## config.mk

```make
export PLATFORM = asap7
export DESIGN_NAME = pending_encoder
export DESIGN_NICKNAME = d
export VERILOG_FILES = /design/src/rtl/pending_encoder.sv
export SDC_FILE = /design/constraint.sdc
export NUM_CORES = 1
export LEC_CHECK = 0
export ABC_CLOCK_PERIOD_IN_PS = 498
export BUFFER_PORTS_ARGS = -buffer_cell BUFx2_ASAP7_75t_R
export CAP_MARGIN = 0
export CORE_ASPECT_RATIO = 0.9
export CORE_MARGIN = 2
export CORE_UTILIZATION = 59
export CORNER = TC
export CTS_CLUSTER_SIZE = 10
export DETAILED_ROUTE_END_ITERATION = 6
export PLACE_DENSITY = 0.87
export SKIP_CTS_REPAIR_TIMING = 1
export SLEW_MARGIN = 15
export SYNTH_ARGS = -nofsm -noshare
export SYNTH_HDL_FRONTEND = slang
export SYNTH_SLANG_ARGS = --single-unit
```

## constraint.sdc

```tcl
# times in ps, capacitances in fF
create_clock -name clk -period 498 [get_ports clk]
set_input_delay 24.9 -clock clk [delete_from_list [all_inputs] [get_ports clk]]
set_output_delay 24.9 -clock clk [all_outputs]
set_load 0.5 [all_outputs]
```

## src/rtl/pending_encoder.sv

```systemverilog
// Pending-request encoder: captures one-hot request pulses into a pending set
// and serves them highest-index first through a valid/ready output stage.
module pending_encoder (
  input  logic        clk,
  input  logic        rst,
  input  logic        E,
  input  logic [15:0] req,
  input  logic        ready,
  output logic [3:0]  code,
  output logic        valid,
  output logic [15:0] pending,
  output logic        overrun
);

  typedef enum logic {StEmpty, StHold} state_e;

  state_e      state_q, state_d;
  logic [15:0] pending_q, pending_d;
  logic [3:0]  code_q, code_d;
  logic        overrun_q, overrun_d;

  logic        accept;
  logic        load;
  logic [3:0]  sel;
  logic [15:0] clr_mask;
  logic [15:0] cap_mask;

  // Highest-priority set bit of the registered pending set.
  always_comb begin
    sel = 4'd0;
    for (int i = 0; i < 16; i++) begin
      if (pending_q[i]) sel = 4'(i);
    end
  end

  // Next-state: load/accept handshake, capture with set-wins-over-clear, overrun.
  always_comb begin
    state_d   = state_q;
    code_d    = code_q;
    accept    = (state_q == StHold) && ready;
    load      = ((state_q == StEmpty) || accept) && (pending_q != 16'd0);
    clr_mask  = load ? (16'd1 << sel) : 16'd0;
    cap_mask  = E ? req : 16'd0;
    pending_d = (pending_q & ~clr_mask) | cap_mask;
    // A request only overruns a bit that stays pending across this edge.
    overrun_d = overrun_q | (|(cap_mask & pending_q & ~clr_mask));

    if (load) begin
      state_d = StHold;
      code_d  = sel;
    end else if (accept) begin
      state_d = StEmpty;
    end
  end

  // State register with synchronous reset taking precedence over everything.
  always_ff @(posedge clk) begin
    if (rst) begin
      state_q   <= StEmpty;
      pending_q <= 16'd0;
      code_q    <= 4'd0;
      overrun_q <= 1'b0;
    end else begin
      state_q   <= state_d;
      pending_q <= pending_d;
      code_q    <= code_d;
      overrun_q <= overrun_d;
    end
  end

  assign code    = code_q;
  assign valid   = (state_q == StHold);
  assign pending = pending_q;
  assign overrun = overrun_q;

endmodule

```

=== Yosys cells after proc, flatten, opt, wreduce, memory -nomap -nowiden ===
Index checks and enable logic that the tools add are counted.

* Add/subtract/negate cells: 0
* Multipliers: 0
* Divide/modulo/power cells: 0
* $lt $le $gt $ge: 0
* Eq/ne operators: 0
* Shift operators: 1
* Muxes and demuxes: 19
* Bitwise gates (word level): 7
* Reduce and logical (&&, ||, !) cells: 6

{| class="wikitable"
|+ Operators with widths
! kind !! count
|-
| 16-bit AND || 3
|-
| 4-bit two-way mux || 12
|-
| 16-bit two-way mux || 2
|-
| 16-bit NOT || 1
|-
| 16-bit bitwise OR || 1
|-
| 16-bit nonzero test || 1
|-
| 16-bit OR reduction || 1
|-
| 1-bit by 4-bit << shifter with 16-bit output, first input constant || 1
|-
| 2-bit two-way mux || 2
|-
| 1-bit two-way mux || 3
|-
| 1-bit logical AND || 2
|-
| 2-bit nonzero test || 1
|-
| 1-bit logical OR || 1
|-
| 1-bit NOT || 1
|-
| 1-bit bitwise OR || 1
|}

* Register bits: 22
* Latch bits: 0
* RAM bits: 0
* ROM bits: 0
* Memories kept: 0

=== Logic depth before layout (Yosys ltp) ===
Gate-level depths: netlist (run 1).

* Word-level depth: 21
* Gate-level depth with buffers: 9

=== Worst setup path before layout (run 1) ===
OpenSTA, ideal clock, no wires.

* Path type: reg-to-reg
* From: register pending_q[8], in the netlist pending[8]
* To: register overrun_q, in the netlist overrun
* Library setup time: 6.3 ps
* Arrival time: 325.7 ps
* Data required time: 491.7 ps
* Path slack: 166.0 ps
* Stages on the path, launching flop included: 9
* Period minus slack after synthesis: 332.0 ps
* Path through: DFFHQNx1 > AND2x2 > AO221x1 > AO21x2 > AND2x2 > OR5x2 > AO211x2 > OR4x1 > OA31x2

* Cells in the longest elaborated chain, start to end: 14
* Elaborated cells on any way between the ends: 17
* Those cells by class: shift: 1; mux: 9; bitwise: 4; reduce/logical: 3

{| class="wikitable"
|+ RTL lines
! element !! line !! RTL
|-
| start: declaration || 18 || <nowiki>logic [15:0] pending_q, pending_d;</nowiki>
|-
| start signal: assignment || 65 || <nowiki>pending_q <= pending_d;</nowiki>
|-
| 4-bit two-way mux (8 in series) || 32 || <nowiki>if (pending_q[i]) sel = 4'(i);</nowiki>
|-
| 1-bit by 4-bit << shifter with 16-bit output || 42 || <nowiki>clr_mask = load ? (16'd1 << sel) : 16'd0;</nowiki>
|-
| 16-bit two-way mux || 42 ||
|-
| 16-bit NOT || 46 || <nowiki>overrun_d = overrun_q | (|(cap_mask & pending_q & ~clr_mask));</nowiki>
|-
| 16-bit AND (*) || 46 ||
|-
| 16-bit OR reduction (*) || 46 ||
|-
| 1-bit bitwise OR (*) || 46 ||
|-
| end signal: assignment || 67 || <nowiki>overrun_q <= overrun_d;</nowiki>
|-
| end: declaration || 20 || <nowiki>logic overrun_q, overrun_d;</nowiki>
|}

Mark *: on every way between the ends. The rest lies on a longest branch, timed or not.
A chain may end at the register's enable or synchronous reset.

=== Worst setup path in the final report (run 1) ===
* From: register pending_q[13], in the netlist pending[13]
* To: register overrun_q, in the netlist overrun

* Cells in the longest elaborated chain, start to end: 9
* Elaborated cells on any way between the ends: 12
* Those cells by class: shift: 1; mux: 4; bitwise: 4; reduce/logical: 3

{| class="wikitable"
|+ RTL lines
! element !! line
|-
| 4-bit two-way mux (3 in series) || 32
|-
| 1-bit by 4-bit << shifter with 16-bit output || 42
|-
| 16-bit two-way mux || 42
|-
| 16-bit NOT || 46
|-
| 16-bit AND (*) || 46
|-
| 16-bit OR reduction (*) || 46
|-
| 1-bit bitwise OR (*) || 46
|}

Marked as above.

==> results of run 1 <==
## state kept, by name, indices dropped and copies added, names as in the netlist
| signal | count |
|---|---|
| code | 4 |
| pending | 16 |
| overrun | 1 |
| valid | 1 |
## metal layers
layer / share of wire (%) / global-route usage, % / up-vias
M3: 47 / 12.4 / 160
M1: - / - / 761
M4: 15 / 2.85 / 29
M5: 3.8 / 1.23 / 0
M7: 0 / 0 / -
M6: 0 / 0 / 0
M2: 34 / 13.3 / 1005
## worst paths after layout
check | end | slack (ps) | cells past startpoint
setup / recovery | overrun$_SDFF_PP0_ | 138 | 8
hold / removal | pending[8]$_SDFF_PP0_ | -0.6 | 3
hold reg to reg | code[2]$_SDFFE_PP0P_ | 58 | 1
setup reg to reg | overrun$_SDFF_PP0_ | 138 | 8
## power groups by stage
stage	registers, mW	logic (mW)	clock network, mW
floorplan	0.0633	0.0452	0
global placement	0.0652	0.0549	0
detailed placement	0.0652	0.0551	0
CTS	0.0629	0.0554	0.0244
global route	0.0634	0.0593	0.0256
finish	0.0630	0.0567	0.0241
## per-stage QoR
step,setup WS (ps),cell area [sq um]
after floorplan,166,22.8
after global placement,143,26.3
after detailed placement,143,26.3
after CTS,141,26.6
after global routing,133,27.3
final,138,27.3
## cell type report
cell class | instances | area [sq um]
timing repair buffer | 50 | 3.65
clock inverter | 1 | 0.0729
tap | 42 | 1.22
clock buffer | 3 | 0.219
fill | 214 | 9.48
sequential | 22 | 6.42
multi-input combinational | 133 | 14.3
inverter | 30 | 1.37
## Yosys cell counts, types with 4 or more instances
library cell	count
INVx1	27
DFFHQNx1	22
NAND2x1	21
AND2x2	16
AO21x1	16
AOI21x1	16
OA21x2	10
AOI211x1	7
OA211x2	7
AND3x1	5
AND4x2	4
BUFx2	4
OR4x1	4
## kinds of logic (layout without fill, tap and decap cells)
| group | after synthesis | after routing | synth area share, % |
|---|---|---|---|
| compound gates | 67 | 67 | 35.1 |
| buf+inv | 37 | 84 | 9.20 |
| flops | 22 | 22 | 28.1 |
| simple gates | 66 | 66 | 27.7 |
## critical path, stage by stage (launching register included)
cell and delay (ps):
DFFHQNx1 90, AND4x2 61, AND2x4 33, INVx3 9
OR4x1 41, OA211x2 35, OA21x2 24, OR4x1 41
OA31x2 26
## cell usage in the layout, fill, tap and decap left out, types with 2 or more instances in the layout
cell type / count
INVx1: 27
AND2x2: 16
OR3x1: 3
DFFHQNx1: 22
AO22x1: 3
OA211x2: 7
INVx2: 2
OR2x2: 2
OA21x2: 10
BUFx2: 53
AND4x2: 4
AOI21x1: 16
AND3x1: 5
AOI211x1: 7
OR4x1: 4
INVx3: 2
AND4x1: 3
OAI21x1: 2
NAND2x1: 21
NOR2x1: 3
AO21x1: 16
==> results.md, run 1 <==
- Critical path launch point type: register
- Antenna cell count: 0
- Placed insts: 268
- Fin crit share: 72.2%
- Sw frac: 35.9%
- Seq pwr share: ~44%
- P per Cell Area: 5270 mW/mm^2
- Vias: about 2k
- Slew margin rel.: 70.1%
- Synthesis-to-finish area growth: 19.4%
- DIE AREA: between 100 and 150 sq um
- Synth warnings: 1
- CTS buffer count: 3
- Clk Latency, worst-skew pair: slightly above 50 ps
- Hold Startpoint: req[8]
- WHS: -0.639 ps
- Worst-Margin Slew: roughly 96 ps
- Share of layout cells above drive strength 1: between 40% and 50%
- Part of the power in combinational logic: between 30% and 40%
- Global-route wire length before repair: ~850 um
- Status: finished, violations left
- Routability Congestion: between 0.5 and 0.6
- CTS H-Tree Depth: 1
- Clock power share: between 15 and 20%
- Wirelength, routed: between 500 and 600 um
- Worst-path clk slew: around 38 ps
- Critical path capture point type: register
- Max-cap violation count: 0
- Routed wl M3: 256 um
- Yosys top cell by area: DFFHQNx1
- Clk_skew: 6.27 ps
- Max-slew violation count: 0
- Top FF cell, synth: DFFHQNx1
- TritonCTS clock tree: built
- Drt pass-1 iters: 4
- Register bit total from synthesis: 22
- Vias in the first global route: 1746
- Worst EP required: 550 ps
- Height of the die: ~9.9 um
- Failing checks: negative hold slack
- Post-synth top area share: approximately 28%
- Register area share after synthesis: between 20 and 30%
- Switching power total: between 0.05 and 0.06 mW
- # IOs: between 40 and 50
- Peak supply drop: approximately 1.7 mV
- Clock Sinks: 22
- Core area: 36.7 sq um
- Setup Viol. Count Final: 0
- First DRT Iteration DRCs: 38
- Post-route antenna net violation count: 0
- Count of non-filler cells in the finished layout: approximately 280
- Syn Area/Cell: roughly 0.12 sq um
- Hold Crit Class: in -> reg
- Routed wire length per instance: 1.95 um
- Power Total: about 0.14 mW
- Die width: around 11 um
- Cell Rows: 21
- RSZ-0062 raised after global routing: false
- PortBufs: a little over 40
- Clock Tree Buf Depth: 2
- Async set or reset register ratio after synthesis: 0%
- Nets@finish: 260
- Syn Nets: around 210
- DRC: 0
- Setup_tns: 0 ps
- Reg2reg start: pending[13]$_SDFF_PP0_
- Vias/cell: between 6 and 7
- Crit path from: pending[13]$_SDFF_PP0_
- WP data arrival: 411 ps
- Total global-route track usage: under 10%
- Root Driver: BUFx2
- Overflow after GRT: 0
- Setup Crit Path Kind: reg -> reg
- Post-route M2 wirelength: around 190 um
- Hold Fails Final Rpt: 1
- DP HPWL: ~440 um
- Final critical-path required period: 360 ps
- Static Leak: ~21 nW
- Fin util: approximately three quarters
- P_int: about 0.092 mW
- Max frequency: about 2800 MHz
- Largest net degree at the start of global routing: 20
- Count of cell types in the netlist: 33
- Top cells by area, synth: DFFHQNx1 28%, AOI21x1 8.2%, NAND2x1 8.0%
- Synth Cell Area: 22.8 sq um
- CP max FO: 10
- M4 wire length: ~80 um
- Cells after synthesis: around 190
- Initial cell density of the core: about 62%
No activity file was read; power rests on OpenSTA's default activity.
==> run 2, diff against run 1 <==
- ABC_CLOCK_PERIOD_IN_PS: 498 -> 372
- CORE_UTILIZATION: 59 -> 54
- PLACE_DENSITY: 0.87 -> 0.81
- clock period: 498 -> 372 ps (I/O delays scaled with it)
==> run 2 against run 1 <==
Against the previous run: the run now ends clean; worst setup slack worse by 130 ps; clock power increased by 36%; global-route usage down 0.27 points; fmax up 0.12%; power is 36% higher; die area increased by 5.6%; utilization shrank 3.8 points; combinational power is 38% higher.
==> results.md, run 2 (synthesized netlist as in run 1, its figures left out) <==
- Switching power total: between 0.06 and 0.07 mW
- Hold Fails Final Rpt: 0
- Post-route antenna net violation count: 0
- Wirelength, routed: 542 um
- # fillers: approximately 230
- Clock Tree Buf Depth: 2
- Routed wire length per instance: 1.84 um
- Static Leak: 22.4 nW
- Synthesis-to-finish area growth: 23.6%
- CP max FO: 8
- Max reg flops: 16
- Fin crit share: roughly 97%
- WP data arrival: approximately 410 ps
- CP bufs+invs: 0
- P per Cell Area: between 6000 and 7000 mW/mm^2
- Max-slew violation count: 0
- P_int: approximately 0.13 mW
- Sw frac: 35.7%
- Critical path capture point type: register
- Leading cell type in the layout, fill and taps excluded: BUFx2
- Family with the most delay on the worst path: simple AND/OR/NAND/NOR gates
- Peak supply drop: 2.30 mV
- FF/Latch Area: between 6 and 7 sq um
- Cell Rows: 22
- Core area: between 40 and 50 sq um
- Total global-route track usage: 5.89%
- Global-route wire length before repair: ~850 um
- Critical Path Max Stage Delay: 84 ps
- Crit-path slowest cell: DFFHQNx1
- Status: finished, final reports clean
- Clock Sinks: 22
- Worst EP required: 423 ps
- CTS H-Tree Depth: 1
- Largest net degree at the start of global routing: 20
- Die width: 10.9 um
- Max frequency: roughly 2800 MHz
- CTS buffer count: 3
- Final critical-path required period: 359 ps
- Crit-path cells: AND2x2, AO221x1, AO21x2, AND2x2, OR5x2, AO211x2, OR4x1, OA31x2
- Placed insts: between 200 and 300
- Setup_tns: 0 ps
- Vias: approximately 1.9k
- Multi-input logic area: 14.3 sq um
- Routability Congestion: 0.529
- DRC: 0
- Root Driver: BUFx2
- Share of layout cells above drive strength 1: between 40% and 50%
- Vias/cell: 6.57
- Critical path launch point type: register
- Setup Viol. Count Final: 0
- TritonCTS clock tree: built
- PortBufs: 41
- Count of non-filler cells in the finished layout: just under 300
- Antenna cell count: 0
- Height of the die: 10.2 um
- Max-cap violation count: 0
- First DRT Iteration DRCs: 16
- Overflow after GRT: 0
- WHS: 1.24 ps
- Vias in the first global route: between 1.5k and 2k
- Setup Crit Path Kind: reg -> reg
- # IOs: between 40 and 50
- DIE AREA: approximately 110 sq um
- Drt pass-1 iters: 2
- Part of the power in combinational logic: 40.2%
- Worst-path clk slew: around 42 ps
- Most frequent cells in the layout: 63 x BUFx2, 27 x INVx1, 22 x DFFHQNx1
- Seq pwr share: between 40% and 50%
- Nets@finish: ~270
- Worst-Margin Slew: approximately 93 ps
- Clk Latency, worst-skew pair: 51 ps
- Hold Crit Class: in -> reg
- RSZ-0062 raised after global routing: false
- Fin util: a little over two thirds
- Initial cell density of the core: between 50% and 60%
- DP HPWL: around 440 um
- Slew margin rel.: a little under three quarters
- Clk_skew: between 4 and 5 ps
- Clock power share: approximately 17%
- Most frequent CP cell: AND2x2
==> run 2: changes by cell type in the layout (fill, tap and decap cells not counted) <==
cell and change:
BUFx2 +10, BUFx3 +2
==> run 2: cell type report <==
type / instances / area share (%)
Timing Repair Buffer: 62 / 16.1
Sequential cell: 22 / 22.7
Tap cell: 44 / 4.55
Multi-Input combinational cell: 133 / 50.7
Clock inverter: 1 / 0.258
Inverter: 30 / 4.86
Clock buffer: 3 / 0.775
==> run 2: final timing paths <==
| kind | startpoint | endpoint | slack (ps) | depth (start not counted) |
|---|---|---|---|---|
| max | pending[8]$_SDFF_PP0_ | overrun$_SDFF_PP0_ | 13 | 8 |
| min | rst | valid$_SDFFE_PP0P_ | 1 | 2 |
| max reg2reg | pending[8]$_SDFF_PP0_ | overrun$_SDFF_PP0_ | 13 | 8 |
| min reg2reg | code[2]$_SDFFE_PP0P_ | code[2]$_SDFFE_PP0P_ | 57 | 1 |
==> run 2: per-stage QoR <==
stage	setup WS [ps]	area, sq um	power [mW]
floorplan	40.0	22.8	0.145
global placement	18.4	26.6	0.162
detailed placement	19.6	26.6	0.162
CTS	16.2	26.8	0.192
global route	7.25	28.2	0.202
finish	12.7	28.2	0.195
==> run 2: worst reg2reg max path, delay by kind of cell (launching register included) <==
| kind | cells | stage delay [ps] |
|---|---|---|
| simple gates | 4 | 155 |
| compound gates | 4 | 120 |
| flops | 1 | 84 |
==> run 2: routing by layer <==
metal	share of wire [%]	wire, um	up-vias	track usage (%)
M3	45	245	141	11.4
M2	37	201	987	12.7
M4	13	68	26	2.63
M6	0	0	0	0
M5	4.8	26	0	1.88
M1	-	-	785	-
M7	0	0	-	0
==> run 2: power by group through the flow <==
stage	Combinational, mW	Clock [mW]	Sequential (mW)
6_report	0.0785	0.0327	0.0839
5_1_grt	0.0827	0.0351	0.0844
4_1_cts	0.0754	0.0333	0.0838
3_5_place_dp	0.0750	0	0.0869
3_3_place_gp	0.0751	0	0.0869
2_1_floorplan	0.0605	0	0.0847
==> run 3, diff against run 2 <==
- RECOVER_POWER: default -> 50
==> run 3 against run 2 <==
Against the previous run: routed wire length unchanged; critical endpoint unchanged; sequential cell count unchanged; largest power group unchanged; die area unchanged; non-clock buffer count unchanged.
==> results.md, run 3 (synthesized netlist as in run 1, its figures left out) <==
- Crit path from: pending[8]$_SDFF_PP0_
- WHS: approximately 1.2 ps
- Status: finished, final reports clean
- Antenna cell count: 0
- Clock Sinks: 22
- Levels on crit path: 8
- Cell Rows: 22
- Leading cell type in the layout, fill and taps excluded: BUFx2
- Fin crit share: a little over nine tenths
- DIE AREA: between 100 and 150 sq um
- RR Endpoint: overrun$_SDFF_PP0_
- Static Leak: about 22 nW
- DRC: 0
- Hold Crit Class: in -> reg
- Max-cap violation count: 0
- Post-route M2 wirelength: 201 um
- Die width: ~11 um
- Routed wire length per instance: between 1.5 and 2 um
- WP data arrival: between 400 and 500 ps
- Drt pass-1 iters: 2
- FF/Latch Area: about 6.4 sq um
- Top sig layer: M5
- Vias: between 1.5k and 2k
- Peak supply drop: 2.30 mV
- DP HPWL: between 400 and 500 um
- Worst-Margin Slew: 93.1 ps
- Root Driver: BUFx2
- Family with the most delay on the worst path: simple AND/OR/NAND/NOR gates
- R2R cell count: 8
- CP max FO: 8
- Placed Area: ~27 sq um
- Clock Tree Buf Depth: 2
- Clk_skew: 4.98 ps
- Routability Congestion: around 0.53
- Total global-route track usage: 5.89%
- Critical path launch point type: register
- Fin util: a little over two thirds
- Hold Fails Final Rpt: 0
- Multi-input logic area: 14.3 sq um
- Overflow after GRT: 0
- # IOs: 42
- Slew margin rel.: 70.9%
- Synthesis-to-finish area growth: 23.5%
- Height of the die: just over 10 um
- Reg2reg start: pending[8]$_SDFF_PP0_
- Post-route antenna net violation count: 0
- Largest net degree at the start of global routing: 20
- First DRT Iteration DRCs: 16
- P per Cell Area: around 6900 mW/mm^2
- Most frequent cells in the layout: 63 x BUFx2, 29 x INVx1, 22 x DFFHQNx1
- TritonCTS clock tree: built
- Crit-path cells: AND2x2, AO221x1, AO21x2, AND2x2, OR5x2, AO211x2, OR4x1, OA31x2
- Critical Path Max Stage Delay: between 80 and 90 ps
- # fillers: 225
- Global-route wire length before repair: 845 um
- Vias/cell: about 6.6
- R2R setup slack: 13 ps
- Final critical-path required period: between 300 and 400 ps
- CP endpoint: overrun$_SDFF_PP0_
- Crit-path slowest cell: DFFHQNx1
- CTS buffer count: 3
- Wirelength, routed: 542 um
- PortBufs: between 40 and 50
- Routed wl M3: about 250 um
- Worst EP required: approximately 420 ps
- Most frequent CP cell: AND2x2
- Setup_tns: 0 ps
- Setup Viol. Count Final: 0
- Max frequency: 2780 MHz
- Placed insts: 272
- Nets@finish: 272
- Max-slew violation count: 0
- Setup Crit Path Kind: reg -> reg
- Initial cell density of the core: 56.9%
- Share of layout cells above drive strength 1: between 40% and 50%
- Worst-path clk slew: 42 ps
- Count of non-filler cells in the finished layout: just under 300
- M4 wire length: roughly 68 um
- Clk Latency, worst-skew pair: a little over 50 ps
- Critical path capture point type: register
- Vias in the first global route: between 1.5k and 2k
- CP bufs+invs: 0
- Core area: between 40 and 50 sq um
- Max reg flops: 16
- RSZ-0062 raised after global routing: false
- Fin area: between 20 and 30 sq um
- CTS H-Tree Depth: 1
run 3: layer usage:
layer / GRT usage, % / vias to the layer above
M7: 0 / -
M6: 0 / 0
M5: 1.88 / 0
M4: 2.63 / 26
M3: 11.4 / 141
M2: 12.7 / 987
M1: - / 785
run 3: layout make-up:
type                    instances  share of cell area, %
flip-flops and latches         22                   22.8
multi-input cells             133                   50.8
repair buffers                 62                   16.1
well taps                      44                   4.55
clock buffers                   3                  0.776
clock inverters                 1                  0.259
inverters                      30                   4.76
run 3: worst min path at each step:
stage                                       end  slack [ps]  startpoint  cells after the start
after global placement    pending[2]$_SDFF_PP0_          45      req[2]                      3
after CTS                 pending[7]$_SDFF_PP0_         -17      req[7]                      3
final                        valid$_SDFFE_PP0P_           1         rst                      2
after detailed placement  pending[7]$_SDFF_PP0_          46      req[7]                      3
after global routing      pending[5]$_SDFF_PP0_           2      req[5]                      3
after floorplan           pending[7]$_SDFF_PP0_          26      req[7]                      2
run 3: where the power goes:
| group | switching (mW) | internal [mW] |
|---|---|---|
| Combinational | 0.0390 | 0.0394 |
| Clock | 0.0232 | 0.00953 |
| Sequential | 0.00728 | 0.0765 |
run 3: per-stage QoR:
stage	worst slack, ps	power [mW]
floorplan	40.0	0.145
global placement	18.4	0.162
detailed placement	19.6	0.162
CTS	16.2	0.192
global route	7.25	0.202
finish	12.7	0.195
